### src/rtl/uart_tx_pkg.sv
// Shared definitions for the UART transmit path: FSM encoding, line-level
// constants and the parity helper.
package uart_tx_pkg;

    typedef enum logic [2:0] {
        IDLE   = 3'd0,
        START  = 3'd1,
        DATA   = 3'd2,
        PARITY = 3'd3,
        STOP   = 3'd4
    } tx_state_e;

    localparam logic START_BIT = 1'b0;
    localparam logic STOP_BIT  = 1'b1;
    localparam logic PAR_EVEN  = 1'b0;
    localparam logic PAR_ODD   = 1'b1;

    // Parity bit given the XOR-reduction of the word and the parity type.
    function automatic logic parity_bit(input logic i_xor_red, input logic i_par_typ);
        return (i_par_typ == PAR_ODD) ? ~i_xor_red : i_xor_red;
    endfunction

endpackage

### src/rtl/uart_tx_serializer.sv
// Shift/hold register plus bit counter for the UART transmitter. o_bit is the
// next data bit to put on the line; each shift consumes one bit.
module uart_tx_serializer #(
    parameter int DATA_WIDTH = 8
) (
    input  logic                  clk,
    input  logic                  rst,
    input  logic                  i_load,
    input  logic [DATA_WIDTH-1:0] i_data,
    input  logic                  i_shift,
    output logic                  o_bit,
    output logic                  o_last_bit
);

    localparam int CW = $clog2(DATA_WIDTH + 1);

    logic [DATA_WIDTH-1:0] r_shift;
    logic [CW-1:0]         r_cnt;

    always_ff @(posedge clk) begin
        if (!rst) begin
            r_shift <= '0;
            r_cnt   <= '0;
        end else if (i_load) begin
            r_shift <= i_data;
            r_cnt   <= '0;
        end else if (i_shift) begin
            r_shift <= r_shift >> 1;
            r_cnt   <= r_cnt + CW'(1);
        end
    end

    assign o_bit      = r_shift[0];
    // The counter is one ahead of the bit on the line, since the shift happens
    // on the edge that puts the bit out: data bit i is on the line while r_cnt == i+1.
    assign o_last_bit = (r_cnt == CW'(DATA_WIDTH));

endmodule

### src/rtl/uart_tx_frame.sv
// UART transmitter: one bit per baud clock, frame = start, data LSB-first,
// optional parity, stop. Back-to-back frames are accepted on the stop-bit exit edge.
module uart_tx_frame
    import uart_tx_pkg::*;
#(
    parameter int DATA_WIDTH = 8
) (
    input  logic                  clk,
    input  logic                  rst,
    input  logic [DATA_WIDTH-1:0] p_data,
    input  logic                  data_valid,
    input  logic                  par_en,
    input  logic                  par_typ,
    output logic                  tx_out,
    output logic                  busy
);

    tx_state_e r_state;
    logic      r_tx;
    logic      r_busy;
    logic      r_par_en;
    logic      r_par_bit;

    logic      w_load;
    logic      w_shift;
    logic      w_bit;
    logic      w_last;

    // A new word is only accepted when the line is free or finishing its stop bit.
    assign w_load  = data_valid && ((r_state == IDLE) || (r_state == STOP));
    assign w_shift = (r_state == START) || ((r_state == DATA) && !w_last);

    uart_tx_serializer #(
        .DATA_WIDTH (DATA_WIDTH)
    ) u_ser (
        .clk        (clk),
        .rst        (rst),
        .i_load     (w_load),
        .i_data     (p_data),
        .i_shift    (w_shift),
        .o_bit      (w_bit),
        .o_last_bit (w_last)
    );

    always_ff @(posedge clk) begin
        if (!rst) begin
            r_state   <= IDLE;
            r_tx      <= STOP_BIT;
            r_busy    <= 1'b0;
            r_par_en  <= 1'b0;
            r_par_bit <= 1'b0;
        end else begin
            case (r_state)
                IDLE, STOP: begin
                    if (data_valid) begin
                        // Parity is fixed from the word at the moment it is latched.
                        r_state   <= START;
                        r_tx      <= START_BIT;
                        r_busy    <= 1'b1;
                        r_par_en  <= par_en;
                        r_par_bit <= parity_bit(^p_data, par_typ);
                    end else begin
                        r_state <= IDLE;
                        r_tx    <= STOP_BIT;
                        r_busy  <= 1'b0;
                    end
                end
                START: begin
                    r_state <= DATA;
                    r_tx    <= w_bit;
                end
                DATA: begin
                    if (w_last) begin
                        if (r_par_en) begin
                            r_state <= PARITY;
                            r_tx    <= r_par_bit;
                        end else begin
                            r_state <= STOP;
                            r_tx    <= STOP_BIT;
                        end
                    end else begin
                        r_tx <= w_bit;
                    end
                end
                PARITY: begin
                    r_state <= STOP;
                    r_tx    <= STOP_BIT;
                end
                default: begin
                    r_state <= IDLE;
                    r_tx    <= STOP_BIT;
                    r_busy  <= 1'b0;
                end
            endcase
        end
    end

    assign tx_out = r_tx;
    assign busy   = r_busy;

endmodule

### config.mk
export PLATFORM = asap7
export DESIGN_NAME = uart_tx_frame
export DESIGN_NICKNAME = d
export VERILOG_FILES = /design/src/rtl/uart_tx_pkg.sv /design/src/rtl/uart_tx_serializer.sv /design/src/rtl/uart_tx_frame.sv
export SDC_FILE = /design/constraint.sdc
export NUM_CORES = 1
export LEC_CHECK = 0
export CAP_MARGIN = 15
export CORE_ASPECT_RATIO = 1.1
export CORE_MARGIN = 1.5
export CORE_UTILIZATION = 40
export CORNER = TC
export DETAILED_ROUTE_END_ITERATION = 7
export DONT_BUFFER_PORTS = 1
export GPL_TIMING_DRIVEN = 0
export PLACE_DENSITY = 0.55
export SYNTH_ARGS = -nofsm -noshare
export SYNTH_HDL_FRONTEND = slang
export SYNTH_SLANG_ARGS = --single-unit
export TNS_END_PERCENT = 1
### constraint.sdc
# times in ps, capacitances in fF
create_clock -name clk -period 565 [get_ports clk]
set_clock_uncertainty 10 [all_clocks]
set_input_delay 113 -clock clk [delete_from_list [all_inputs] [get_ports clk]]
set_output_delay 113 -clock clk [all_outputs]
set_load 1 [all_outputs]
==> metrics.txt <==
fin crit period 293 ps; cell count after synthesis 112; RSZ-0062 raised after global routing no; CTS tree done; final net count 130; Die W 8.81 um; number of global-route vias before repair 945; Seq/Total Area, Yosys about 37%; outcome finished, final reports clean; Max Slew Vio Count 0; H-tree Lvls 1; Max VDD drop ~4300 uV; Slew HR 80.1%; P&R area growth vs syn 11.9%; most frequent cells in the layout 19 x DFFHQNx1, 11 x INVx1, 11 x AO21x1; maximum fanout along the worst path 10; syn_nets 125; CP max stage cell DFFHQNx1; via count 927; setup bufs post-CTS 0; detailed-placement wirelength estimate 193 um; Core ar. 35.9 um^2; maxcap violations 0; Max Buffers Root-to-Sink 2; Worst Hold Class flop to flop; global-route wire length before repair approximately 420 um; Arr. time, crit path 318 ps; DRT Wirelength 247 um; Most common cell on crit path OA211x2; Cell Pwr Density 6930 mW/mm^2; PortBufs 0; CTS root buf BUFx2; # setup viols final 0; Worst-Margin Slew 63.7 ps; Die Span Y 9.39 um; Worst-path clk slew 36 ps; Overflow after GRT 0; DRT iter0 DRCs 9; Ys Warns 1; Mapped Area about 15 um^2; worst skew pair latency 47 ps; Min Hold Slack 41.6 ps; final worst path period share 51.9%; Starting Density approximately 41%; Mapped Avg Cell Area roughly 0.13 um^2; largest net degree at the start of global routing 12; GPL Wtd Cong 0.487; synthesized flop and latch total 19; FMAX 3410 MHz; Worst Setup Start Kind flop; critical path endpoint category flop; hold buffers post-CTS 0; CTS Buf Count 3; final setup TNS 0 ps; buffer and inverter count on the worst path 3; final hold violations 0; row count 23; commonest non-fill, non-tap cell in the layout DFFHQNx1; Synth cell types 25; clock sinks 19; post-DR vias/cell approximately 5.7; total track usage 3.99%; critical path type flop to flop; # DRC 0; critical path required time around 590 ps; P_leak 13.1 nW; critical path, cell by cell INVx2 > OR3x1 > OA211x2 > BUFx6f > BUFx12f > NAND2x1 > OA211x2; layout cell share with drive strength beyond 1 34.5%; I/O pin count 15; drt pass-1 iters 2; CP top delay family flip-flops; Post-DRT Antenna Nets 0; post-cts repair resize count 0; WL per Instance roughly 1.5 um; Die ar. 82.7 um^2; CP max stage delay 80 ps; # diodes 0
[sequential cells by signal, indices dropped and copies added (netlist names)]
| register | cells |
|---|---|
| busy | 1 |
| r_par_bit | 1 |
| r_par_en | 1 |
| r_state | 3 |
| tx_out | 1 |
| u_ser.r_cnt | 4 |
| u_ser.r_shift | 8 |
[report_power, final]
part           leakage (nW)  switching, mW  internal [mW]
Sequential             4.25        0.00451         0.0481
Clock                 0.512         0.0130         0.0129
Combinational          8.37         0.0154         0.0212
[cell families after synthesis]
| logic type | count (synthesis) | share of synthesized area, % |
|---|---|---|
| xor gates and xnor gates | 11 | 12.0 |
| DFF | 19 | 37.3 |
| AOI/OAI and AO/OA | 31 | 22.5 |
| buffers and inverters | 18 | 8.35 |
| and+or+nand+nor | 33 | 19.8 |
[cell type report]
cell class | count | area [um^2]
Clock buffer | 4 | 0.423
Multi-Input combinational cell | 75 | 8.06
Sequential cell | 19 | 5.54
Inverter | 13 | 0.612
Fill cell | 193 | 19.3
Tap cell | 46 | 1.34
Buffer | 5 | 0.627
[metrics by stage]
stage	setup WS, ps	cells	area, um^2	util (%)	power (mW)
2_1_floorplan	264	112	14.8	-	0.0880
3_3_place_gp	253	158	16.2	45.1	0.0910
3_5_place_dp	253	158	16.2	45.1	0.0913
4_1_cts	271	162	16.6	46.3	0.116
5_1_grt	259	162	16.6	46.3	0.119
6_report	272	162	16.6	46.3	0.115
[metal layers]
metal	wire length, um	up-vias	part of all wire [%]	global-route usage [%]
M7	0	-	0	0
M6	0	0	0	0
M5	17	0	6.9	2.45
M4	19	14	7.7	1.68
M3	114	37	46	7.81
M2	95	492	38	7.59
M1	-	384	-	-
[final timing paths]
check | startpoint | endpoint | slack (ps) | depth (start not counted)
max | r_state[0] | u_ser.r_shift[6] | 272 | 7
min | busy | busy | 42 | 1
max reg2reg | r_state[0] | u_ser.r_shift[6] | 272 | 7
min reg2reg | busy | busy | 42 | 1
[Yosys cell counts, drive strengths merged]
master	count	area [um^2]
XOR2	3	0.481
DFFHQN	19	5.54
OR2	1	0.0875
AO221	1	0.146
AND4	4	0.408
AO22	1	0.131
AND2	5	0.437
OR3	5	0.437
OA21	4	0.408
AOI21	2	0.233
AOI211	1	0.175
OA211	9	1.05
INV	13	0.612
AND3	3	0.262
XNOR2	8	1.30
AO21	11	0.962
OAI21	2	0.233
NAND2	9	0.787
BUF	5	0.627
NOR2	6	0.525
[worst reg2reg max path, stage delays in order (launching register included)]
cell      delay (ps)
DFFHQNx1          80
INVx2             23
OR3x1             43
OA211x2           44
BUFx6f            23
BUFx12f           21
NAND2x1           10
OA211x2           28
(Power assumes the default switching activity.)
